<file path="src/rtl/vga_timing_gen.sv">
// rtl/vga_timing_gen.sv - pixel/line counters with sync, active-video and per-frame animate decode
module vga_timing_gen #(
    parameter int H_ACTIVE = 640,
    parameter int H_FP     = 16,
    parameter int H_SYNC   = 96,
    parameter int H_BP     = 48,
    parameter int V_ACTIVE = 480,
    parameter int V_FP     = 10,
    parameter int V_SYNC   = 2,
    parameter int V_BP     = 33,
    parameter bit SYNC_POL = 1'b0
) (
    input  logic       clk,
    input  logic       rst,
    input  logic       pix_en,
    output logic       h_sync,
    output logic       v_sync,
    output logic       active,
    output logic       animate,
    output logic [9:0] x,
    output logic [9:0] y
);

    localparam int H_TOTAL = H_ACTIVE + H_FP + H_SYNC + H_BP;
    localparam int V_TOTAL = V_ACTIVE + V_FP + V_SYNC + V_BP;

    generate
        if (H_TOTAL > 1024 || V_TOTAL > 1024) begin : g_bad_totals
            $error("vga_timing_gen: H_TOTAL/V_TOTAL exceed 10-bit counter range");
        end
    endgenerate

    // Decode bounds are 11 bits so an end-of-sync edge at exactly 1024 stays representable.
    localparam logic [9:0]  H_LAST   = 10'(H_TOTAL - 1);
    localparam logic [9:0]  V_LAST   = 10'(V_TOTAL - 1);
    localparam logic [10:0] H_ACT    = 11'(H_ACTIVE);
    localparam logic [10:0] V_ACT    = 11'(V_ACTIVE);
    localparam logic [10:0] HS_START = 11'(H_ACTIVE + H_FP);
    localparam logic [10:0] HS_END   = 11'(H_ACTIVE + H_FP + H_SYNC);
    localparam logic [10:0] VS_START = 11'(V_ACTIVE + V_FP);
    localparam logic [10:0] VS_END   = 11'(V_ACTIVE + V_FP + V_SYNC);

    logic [10:0] x_ext;
    logic [10:0] y_ext;

    always_ff @(posedge clk) begin
        if (rst) begin
            x <= '0;
            y <= '0;
        end else if (pix_en) begin
            if (x == H_LAST) begin
                x <= '0;
                y <= (y == V_LAST) ? '0 : y + 10'd1;
            end else begin
                x <= x + 10'd1;
            end
        end
    end

    assign x_ext = {1'b0, x};
    assign y_ext = {1'b0, y};

    // Outputs decode the live counters so they line up with x/y in the same cycle.
    assign h_sync  = (x_ext >= HS_START && x_ext < HS_END) ? SYNC_POL : ~SYNC_POL;
    assign v_sync  = (y_ext >= VS_START && y_ext < VS_END) ? SYNC_POL : ~SYNC_POL;
    assign active  = (x_ext < H_ACT) && (y_ext < V_ACT);
    assign animate = (y_ext == V_ACT) && (x == 10'd0);

endmodule

</file>
<file path="config.mk">
export PLATFORM = ihp-sg13g2
export DESIGN_NAME = vga_timing_gen
export DESIGN_NICKNAME = d
export VERILOG_FILES = /design/src/rtl/vga_timing_gen.sv
export SDC_FILE = /design/constraint.sdc
export NUM_CORES = 1
export LEC_CHECK = 0
export BUFFER_PORTS_ARGS = -buffer_cell sg13g2_buf_2
export CELL_PAD_IN_SITES_DETAIL_PLACEMENT = 1
export CELL_PAD_IN_SITES_GLOBAL_PLACEMENT = 2
export CORE_AREA = 20 20 96 99
export DETAILED_ROUTE_END_ITERATION = 6
export DIE_AREA = 0 0 116 119
export GPL_TIMING_DRIVEN = 0
export HOLD_SLACK_MARGIN = 0.06
export PLACE_DENSITY_LB_ADDON = 0.12
export SLEW_MARGIN = 20
export SYNTH_ARGS = -nofsm -noshare
export SYNTH_HDL_FRONTEND = slang
export SYNTH_SLANG_ARGS = --single-unit
</file>
<file path="constraint.sdc">
create_clock -name clk -period 2.5 [get_ports clk]
set_input_delay 0 -clock clk [delete_from_list [all_inputs] [get_ports clk]]
set_output_delay 0 -clock clk [all_outputs]
set_load 0.02 [all_outputs]
</file>
==> results.sh, run 1 <==
export IMPL_synthXorXnorAreaFrac=0.0694
export IMPL_grt_overflow=0
export IMPL_mostFrequentLayoutCells="buf_2, dfrbpq_1, tiehi, nor2_1, o21ai_1"
export IMPL_cts_buffers=5
export IMPL_synth_seq_cells=20
export IMPL_clk_pin_slew_ps=40
export IMPL_drc_errors=0
export IMPL_clk_latency_ps=200
export IMPL_cts_tree="done"
export IMPL_setup_violations_final=0
export IMPL_initialDrtViolationCount=75
export IMPL_yosys_area_share_simple=0.333
export IMPL_clock_sinks=20
export IMPL_cp_slowest_stage_delay_ps=290
export IMPL_die_h_um=119
export IMPL_cp_slowest_cell="or4_1"
export IMPL_coreArea_mm2=0.00573
export IMPL_diodes=0
export IMPL_layout_nets=193
export IMPL_setup_tns_ps=0
export IMPL_worstMarginPinSlew_ps=340
export IMPL_pin_count=27
export IMPL_min_period_ps=1380
export IMPL_cts_resized_gates=0
export IMPL_grt_pass1_wl_um=7730
export IMPL_synth_comb_area_leader="simple AND/OR/NAND/NOR gates"
export IMPL_drv_fanout=0
export IMPL_seq_area_frac_synth=0.468
export IMPL_crit_type="flip-flop to flip-flop"
export IMPL_hp_class="input port to flip-flop"
export IMPL_synth_ff_type="dfrbpq_1"
export IMPL_maxCapViolCount=0
export IMPL_finalWirelength_um=4710
export IMPL_avgSynthCellArea_um2=16.0
export IMPL_wl_per_cell_um=25.0
export IMPL_rsz0062_at_grt="false"
export IMPL_crit_chain="nand3b_1 > or4_1 > buf_4 > buf_1 > or3_1 > a21oi_1"
export IMPL_area_growth_pct=24.6
export IMPL_layout_commonest_cell="buf_2"
export IMPL_htreeDepth=2
export IMPL_synth_area_mm2=0.00209
export IMPL_antenna_found_initial=0
export IMPL_wl_metal2_um=2730
export IMPL_drtPass1Iterations=4
export IMPL_crit_path_end_kind="flip-flop"
export IMPL_synth_compound_area_frac=0.0911
export IMPL_cp_data_arrival_time_ps=1450
export IMPL_ir_worst_vdd_mv=1.31
export IMPL_grt_max_degree=9
export IMPL_layout_drive_gt1_share=0.181
export IMPL_wl_metal3_um=1970
export IMPL_total_leakage_power_uw=0.187
export IMPL_vias=1097
export IMPL_synthMuxAreaShare=0
export IMPL_numPortBuffers=26
export IMPL_wl_metal4_um=8
export IMPL_postSynthCellCount=131
export IMPL_start_util=0.365
export IMPL_synth_warnings=1
export IMPL_finalInstanceArea_mm2=0.00261
export IMPL_dp_hpwl_um=3690
export IMPL_rows=20
export IMPL_slew_limit_headroom=0.864
export IMPL_p_per_area_mw_per_mm2=234
export IMPL_die_width_um=116
export IMPL_fin_skew_ps=4.15
export IMPL_max_freq_ghz=0.726
export IMPL_grt_pass1_vias=1180
export IMPL_min_period_over_period=0.551
export IMPL_required_ps=2570
export IMPL_root_buffer="buf_4"
export IMPL_crit_fanout=8
export IMPL_dieArea_mm2=0.0138
export IMPL_clock_path_buffers=2
export IMPL_final_hold_viol_count=0
export IMPL_grt_usage=0.0516
export IMPL_viasPerCell=5.84
export IMPL_startpoint_type="flip-flop"
export IMPL_gp_congestion=0.521
export IMPL_dpl_cell_area_mm2=0.00250
export IMPL_ys_types=25
export IMPL_status="finished, final reports clean"
export IMPL_slew_violations=0
export IMPL_taps=0
export IMPL_drtAntennaViolNets=0
final cells by class:
cell class,instances,area [um^2]
fill,419,3130
buffer,5,45.4
clock buffer,5,72.6
tie,20,145
multi-input combinational,100,1030
timing repair buffer,33,305
inverter,5,27.2
sequential,20,980
timing repair:
item / in CTS / in global routing
endpoints found under the hold margin: 6 / 0
hold buffers: 2 / 0
setup buffers: 0 / 0
metrics by stage:
stage	cells	hold slack, ps	utilization	total power [uW]	worst slack [ps]
2_1_floorplan	150	52.7	-	454	1370
3_3_place_gp	176	203	0.430	462	1290
3_5_place_dp	181	204	0.436	462	1150
4_1_cts	188	359	0.455	616	1130
5_1_grt	188	359	0.455	633	1000
6_report	188	351	0.455	611	1120
routing by layer:
layer   up-vias  track usage  share of wire
Metal1      584            -              -
Metal2      509        0.145           0.58
Metal3        4       0.0721           0.42
Metal4        0            0         0.0017
Metal5        -            0              0
registers in the layout, indices dropped and copies added, names as in the netlist:
register	cells
x	10
y	10
Yosys cell counts, drive strengths merged, types with 3 or more instances:
cell type / n / area, um^2
dfrbpq: 20 / 980
nor2: 11 / 79.8
o21ai: 11 / 99.8
a21oi: 10 / 90.7
nand4: 10 / 109
nand2: 8 / 58.1
and2: 7 / 63.5
nand3: 6 / 54.4
or3: 6 / 76.2
xor2: 6 / 87.1
buf: 5 / 45.4
inv: 5 / 27.2
nor3: 4 / 36.3
nor4: 4 / 54.4
or4: 4 / 58.1
xnor2: 4 / 58.1
nand3b: 3 / 38.1
critical path: cells and delay by family, from the launching register on:
kind	cells	cell delay [ps]
compound gates	1	80
simple gates	3	700
flops	1	250
buf+inv	2	230
worst paths after layout:
check,start,endpoint,slack (ps),cells after the start
setup / recovery,x[7],y[6],1120,6
hold / removal,rst,y[4],350,3
setup reg to reg,x[7],y[6],1120,6
hold reg to reg,x[5],x[5],350,2
report_power, final:
part           switching [uW]  internal (uW)
Combinational            12.6           7.38
Sequential               3.35            436
Clock                    77.7           73.6
cell families after synthesis:
logic type	Yosys count
AOI/OAI and AO/OA	21
xor gates and xnor gates	10
buffers and inverters	10
DFF	20
other	1
and+or+nand+nor	69
Note: power is estimated with default switching activity, not from simulation.
==> inputs of run 2 (changes only) <==
--- a/config.mk
+++ b/config.mk
@@ -5,12 +5,13 @@
 export SDC_FILE = /design/constraint.sdc
 export NUM_CORES = 1
 export LEC_CHECK = 0
+export ABC_AREA = 1
 export BUFFER_PORTS_ARGS = -buffer_cell sg13g2_buf_2
 export CELL_PAD_IN_SITES_DETAIL_PLACEMENT = 1
 export CELL_PAD_IN_SITES_GLOBAL_PLACEMENT = 2
-export CORE_AREA = 20 20 96 99
+export CORE_AREA = 20 20 100 103
 export DETAILED_ROUTE_END_ITERATION = 6
-export DIE_AREA = 0 0 116 119
+export DIE_AREA = 0 0 120 123
 export GPL_TIMING_DRIVEN = 0
 export HOLD_SLACK_MARGIN = 0.06
 export PLACE_DENSITY_LB_ADDON = 0.12
==> constraint.sdc (replaced) <==
create_clock -name clk -period 1.4 [get_ports clk]
set_input_delay 0 -clock clk [delete_from_list [all_inputs] [get_ports clk]]
set_output_delay 0 -clock clk [all_outputs]
set_load 0.02 [all_outputs]
==> run 2 against run 1 <==
Against the previous run:
- via count decreased by 5.5%
- wire length decreased by 3.1%
- sequential cell count unchanged
- die area up 6.9%
- highest routed layer unchanged
- clock skew increased by 2.8 ps
- cell count rose by 7.4%
==> results.sh, run 2 <==
export IMPL_wl_metal4_um=36
export IMPL_reg2regPathDepth=8
export IMPL_total_leakage_power_uw=0.222
export IMPL_cts_buffers=5
export IMPL_gp_congestion=0.456
export IMPL_drtPass1Iterations=4
export IMPL_status="finished, final reports clean"
export IMPL_die_h_um=123
export IMPL_cp_data_arrival_time_ps=1310
export IMPL_coreArea_mm2=0.00633
export IMPL_ir_worst_vdd_mv=4.01
export IMPL_wl_metal3_um=1780
export IMPL_area_growth_pct=23.9
export IMPL_p_clk_frac=0.243
export IMPL_layout_commonest_cell="buf_2"
export IMPL_setup_violations_final=0
export IMPL_root_buffer="buf_4"
export IMPL_reg2reg_from="x[0]"
export IMPL_drc_errors=0
export IMPL_ys_types=22
export IMPL_setup_tns_ps=0
export IMPL_mostFrequentLayoutCells="buf_2, nor2_1, inv_1, dfrbpq_1, tiehi"
export IMPL_diodes=0
export IMPL_dp_hpwl_um=3760
export IMPL_synth_top_cell_by_area="dfrbpq_1"
export IMPL_grt_usage=0.0446
export IMPL_wl_per_cell_um=22.6
export IMPL_finalPower_uw=1080
export IMPL_grt_pass1_vias=1113
export IMPL_synth_area_mm2=0.00206
export IMPL_seqCellArea_um2=980
export IMPL_worstMarginPinSlew_ps=220
export IMPL_yosysMostFrequentCell="nor2_1"
export IMPL_grt_pass1_wl_um=7190
export IMPL_postSynthCellCount=147
export IMPL_crit_type="flip-flop to flip-flop"
export IMPL_synth_warnings=1
export IMPL_max_freq_ghz=0.807
export IMPL_switchingPower_uw=160
export IMPL_pin_count=27
export IMPL_layout_drive_gt1_share=0.203
export IMPL_die_width_um=120
export IMPL_drtAntennaViolNets=0
export IMPL_p_per_area_mw_per_mm2=423
export IMPL_dieArea_mm2=0.0148
export IMPL_layout_nets=207
export IMPL_start_util=0.325
export IMPL_synthTopCellsByArea="dfrbpq_1, nor2_1, nor3_1"
export IMPL_rows=21
export IMPL_largest_registers="x x10, y x10"
export IMPL_synth_commonest_cells="nor2_1, inv_1, dfrbpq_1, nand2_1, nor3_1"
export IMPL_cts_resized_gates=0
export IMPL_initialDrtViolationCount=17
export IMPL_drv_fanout=0
export IMPL_multi_input_area_um2=938
export IMPL_crit_fanout=5
export IMPL_synthMuxAreaShare=0
export IMPL_hold_start="rst"
export IMPL_clk_latency_ps=190
export IMPL_synth_comb_area_leader="simple AND/OR/NAND/NOR gates"
export IMPL_min_period_over_period=0.885
export IMPL_worstSetupStartpoint="x[0]"
export IMPL_vias=1037
export IMPL_min_period_ps=1240
export IMPL_fin_skew_ps=6.92
export IMPL_slew_violations=0
export IMPL_numPortBuffers=26
export IMPL_viasPerCell=5.13
export IMPL_taps=0
export IMPL_final_hold_viol_count=0
export IMPL_fillerInstances=491
export IMPL_startpoint_type="flip-flop"
export IMPL_synth_top_area_share=0.476
export IMPL_synth_seq_cells=20
export IMPL_synth_compound_area_frac=0.0397
export IMPL_grt_max_degree=9
export IMPL_seq_area_frac_synth=0.476
export IMPL_required_ps=1470
export IMPL_finalWirelength_um=4560
export IMPL_synthXorXnorAreaFrac=0.0282
export IMPL_p_sw_frac=0.148
export IMPL_wl_metal2_um=2740
export IMPL_combPwrFrac=0.034
export IMPL_whs_path_depth=3
export IMPL_cts_tree="done"
export IMPL_crit_path_end_kind="flip-flop"
export IMPL_maxCapViolCount=0
export IMPL_clk_pin_slew_ps=40
export IMPL_yosys_area_share_simple=0.388
export IMPL_p_seq_frac=0.723
export IMPL_rsz0062_at_grt="false"
export IMPL_htreeDepth=2
export IMPL_clock_sinks=20
export IMPL_clock_path_buffers=2
export IMPL_slew_limit_headroom=0.912
export IMPL_p_int_uw=919
export IMPL_avgSynthCellArea_um2=14.0
export IMPL_antenna_found_initial=0
export IMPL_synth_ff_type="dfrbpq_1"
export IMPL_grt_overflow=0
export IMPL_hp_class="input port to flip-flop"
## run 2: changes by cell type in the layout (fill, tap and decap cells not counted), sizes merged, moves of 5 or more
cell | before | now
and2 | 7 | 1
nand4 | 10 | 0
nor2 | 11 | 27
inv | 5 | 22
or3 | 6 | 0
buf | 41 | 36
xor2 | 6 | 0
nor3 | 4 | 19
a21oi | 10 | 5
nand2 | 8 | 23
o21ai | 11 | 4
## run 2: cell families (layout without fill, tap and decap cells)
logic type	after synthesis	in the layout
other	1	20
AOI/OAI and AO/OA	9	9
buffers and inverters	23	59
and+or+nand+nor	90	90
xor gates and xnor gates	4	4
DFF	20	20
## run 2: worst max-delay path, stage by stage (launching register included)
cell and delay, ps:
dfrbpq_1 260, nand2_2 80, nor2_2 90, nand3_1 170, buf_1 120, nor3_2 160, nand2_1 110, nand2b_1 50
nor2b_1 90
## run 2: final timing paths
path / endpoint / slack (ps)
worst min-delay path: x[1] / 70
worst max-delay path: y[9] / 160
worst max register to register: y[9] / 160
worst min register to register: y[6] / 330
## run 2: final cells by class
| type | count | share of cell area |
|---|---|---|
| timing repair buffer | 31 | 0.110 |
| sequential | 20 | 0.384 |
| tie | 20 | 0.0569 |
| clock buffer | 5 | 0.0285 |
| buffer | 1 | 0.00285 |
| multi-input combinational | 103 | 0.368 |
| inverter | 22 | 0.0491 |
## run 2: power by group through the flow
| stage | registers, uW | logic, uW | clock network, uW |
|---|---|---|---|
| detailed placement | 791 | 35.1 | 0 |
| global route | 780 | 42.3 | 290 |
| finish | 781 | 36.7 | 262 |
| CTS | 780 | 37.0 | 273 |
| floorplan | 791 | 18.9 | 0 |
| global placement | 790 | 33.5 | 0 |
## run 2: stage by stage
stage,cell area [um^2],hold slack (ps),std cells,utilization,worst slack (ps)
finish,2550,73.3,202,0.403,161
global placement,2430,244,192,0.384,46.7
floorplan,2200,117,166,-,249
detailed placement,2440,253,193,0.386,40.6
CTS,2530,72.8,199,0.400,36.6
global route,2550,85.5,202,0.403,66.8
## run 2: what timing repair did
action	4_1_cts	5_1_grt
setup endpoints to repair	0	8
setup buffers	0	3
endpoints found under the hold margin	2	0
hold buffers	1	0
## run 2: routing by layer
layer,part of all wire,GRT usage
Metal2,0.60,0.117
Metal3,0.39,0.0666
Metal4,0.0079,0
Metal5,0,0
==> inputs of run 3 (changes only) <==
==> config.mk (replaced) <==
export PLATFORM = ihp-sg13g2
export DESIGN_NAME = vga_timing_gen
export DESIGN_NICKNAME = d
export VERILOG_FILES = /design/src/rtl/vga_timing_gen.sv
export SDC_FILE = /design/constraint.sdc
export NUM_CORES = 1
export LEC_CHECK = 0
export ABC_AREA = 1
export BUFFER_PORTS_ARGS = -buffer_cell sg13g2_buf_2
export CORE_AREA = 20 20 85 88
export DETAILED_ROUTE_END_ITERATION = 6
export DIE_AREA = 0 0 105 108
export GPL_TIMING_DRIVEN = 0
export HOLD_SLACK_MARGIN = 0.06
export PLACE_DENSITY_LB_ADDON = 0.12
export SLEW_MARGIN = 15
export SYNTH_ARGS = -nofsm -noshare
export SYNTH_HDL_FRONTEND = slang
export SYNTH_SLANG_ARGS = --single-unit
==> run 3 against run 2 <==
Against the previous run:
- sequential share of layout area up 0.16 points
- maximum frequency up 3.2%
- clock skew down 2.2 ps
- critical endpoint unchanged
- design area down 0.43%
- global-route usage up 1.1 points
- via count up 7.6%
==> results.sh, run 3 (synthesis gave the netlist of run 2 again) <==
export IMPL_p_int_uw=857
export IMPL_hold_start="y[6]"
export IMPL_drtAntennaViolNets=0
export IMPL_crit_type="flip-flop to flip-flop"
export IMPL_final_hold_viol_count=0
export IMPL_root_buffer="buf_2"
export IMPL_ir_worst_vdd_mv=3.18
export IMPL_gp_congestion=0.484
export IMPL_dp_hpwl_um=3360
export IMPL_slew_violations=0
export IMPL_wl_metal4_um=99
export IMPL_wl_metal3_um=1830
export IMPL_p_clk_frac=0.186
export IMPL_reg2regPathDepth=10
export IMPL_required_ps=1480
export IMPL_layout_nets=207
export IMPL_combPwrFrac=0.038
export IMPL_fin_ws_ps=199
export IMPL_dieArea_mm2=0.0113
export IMPL_rows=17
export IMPL_grt_usage=0.0558
export IMPL_slew_limit_headroom=0.920
export IMPL_crit_family="simple AND/OR/NAND/NOR gates"
export IMPL_taps=0
export IMPL_vias=1116
export IMPL_die_h_um=108
export IMPL_whs_path_depth=2
export IMPL_crit_chain="nand2_2 > nor2_2 > nand3_1 > buf_4 > nor2_2 > inv_4 > nand2_2 > nand2_2 > nand2_1 > nor2b_1"
export IMPL_total_leakage_power_uw=0.107
export IMPL_finalWirelength_um=4230
export IMPL_topRoutingLayerUsed="Metal4"
export IMPL_worstMarginPinSlew_ps=199
export IMPL_grt_pass1_vias=1133
export IMPL_viasPerCell=5.52
export IMPL_regToRegSetupSlack_ps=200
export IMPL_finalInstanceArea_mm2=0.00254
export IMPL_antenna_found_initial=0
export IMPL_clock_sinks=20
export IMPL_hp_class="flip-flop to flip-flop"
export IMPL_reg2reg_from="x[1]"
export IMPL_min_period_over_period=0.858
export IMPL_switchingPower_uw=145
export IMPL_clk_latency_ps=190
export IMPL_place_ws_ps=68.3
export IMPL_setup_tns_ps=0
export IMPL_grt_pass1_wl_um=6980
export IMPL_pin_count=27
export IMPL_min_period_ps=1200
export IMPL_cp_slowest_stage_delay_ps=250
export IMPL_diodes=0
export IMPL_max_freq_ghz=0.833
export IMPL_p_seq_frac=0.776
export IMPL_wl_metal2_um=2290
export IMPL_start_util=0.494
export IMPL_initialDrtViolationCount=101
export IMPL_critPathBufInv=2
export IMPL_hold_end="y[6]"
export IMPL_layout_drive_gt1_share=0.208
export IMPL_maxCapViolCount=0
export IMPL_grt_overflow=0
export IMPL_startpoint_type="flip-flop"
export IMPL_wl_per_cell_um=20.9
export IMPL_fin_skew_ps=4.68
export IMPL_clk_pin_slew_ps=60
export IMPL_htreeDepth=2
export IMPL_drv_fanout=0
export IMPL_layout_commonest_cell="buf_2"
export IMPL_coreArea_mm2=0.00416
export IMPL_dpl_cell_area_mm2=0.00244
export IMPL_numPortBuffers=26
export IMPL_p_sw_frac=0.144
export IMPL_cts_tree="done"
export IMPL_crit_path_end_kind="flip-flop"
export IMPL_crit_fanout=7
export IMPL_r2r_end="y[9]"
export IMPL_cp_common_cell="nand2_2"
export IMPL_rsz0062_at_grt="false"
export IMPL_clock_path_buffers=2
export IMPL_cp_slowest_cell="dfrbpq_1"
export IMPL_finalPower_uw=1000
export IMPL_largest_registers="x x10, y x10"
export IMPL_drc_errors=0
export IMPL_mostFrequentLayoutCells="buf_2, nor2_1, inv_1, dfrbpq_1, tiehi"
export IMPL_status="finished, final reports clean"
export IMPL_p_per_area_mw_per_mm2=394
export IMPL_setup_violations_final=0
export IMPL_drtPass1Iterations=4
export IMPL_placedCellCount=193
export IMPL_die_width_um=105
export IMPL_area_growth_pct=23.4
export IMPL_stdcell_count=202
export IMPL_cp_data_arrival_time_ps=1280
export IMPL_grt_max_degree=9
export IMPL_cts_buffers=5
-- run 3: cell types whose count changed in the layout (fill, tap and decap cells not counted), sizes merged --
cell / before / now
dlygate4sd3: 1 / 2
buf: 36 / 35
-- run 3: through the flow --
| stage | util | hold slack (ps) |
|---|---|---|
| 3_3_place_gp | 0.584 | 245 |
| 2_1_floorplan | - | 117 |
| 4_1_cts | 0.604 | 342 |
| 6_report | 0.610 | 339 |
| 3_5_place_dp | 0.586 | 246 |
| 5_1_grt | 0.610 | 360 |
-- run 3: what timing repair did --
| item | 4_1_cts | 5_1_grt |
|---|---|---|
| hold buffers | 2 | 0 |
| hold endpoints to repair | 4 | 0 |
| endpoints found under the setup margin | 0 | 3 |
| gates resized for setup | 0 | 0 |
| setup buffers | 0 | 2 |
-- run 3: worst max path at each step --
stage                     cells after the start  from  endpoint  slack [ps]
after floorplan                               9  x[2]      y[3]         250
after global placement                        9  x[1]      y[3]         110
after detailed placement                      9  x[1]      y[3]          70
after CTS                                     9  x[1]      y[9]          50
after global routing                         10  x[1]      y[3]         120
final                                        10  x[1]      y[9]         200
-- run 3: power groups by stage --
stage	Sequential [uW]	Combinational, uW	Clock, uW
5_1_grt	775	42.8	217
3_3_place_gp	790	32.2	0
6_report	777	37.9	186
4_1_cts	776	36.9	197
3_5_place_dp	790	33.5	0
2_1_floorplan	791	18.9	0
-- run 3: layer usage --
| layer | vias up | global-route usage |
|---|---|---|
| Metal2 | 512 | 0.142 |
| Metal3 | 25 | 0.0858 |
| Metal5 | - | 0 |
| Metal4 | 0 | 0.00125 |
| Metal1 | 579 | - |
-- run 3: worst reg2reg max path: stages, from the launching register on --
cell	delay, ps
dfrbpq_1	250
nand2_2	80
nor2_2	110
nand3_1	110
buf_4	100
nor2_2	170
inv_4	60
nand2_2	70
nand2_2	60
nand2_1	50
nor2b_1	30
-- run 3: area by class of cell --
class,instances,area (um^2)
Fill cell,251,1630
Sequential cell,20,980
Multi-Input combinational cell,103,938
Timing Repair Buffer,31,298
Tie cell,20,145
Inverter,22,125
Clock buffer,5,45.4
Buffer,1,7.26
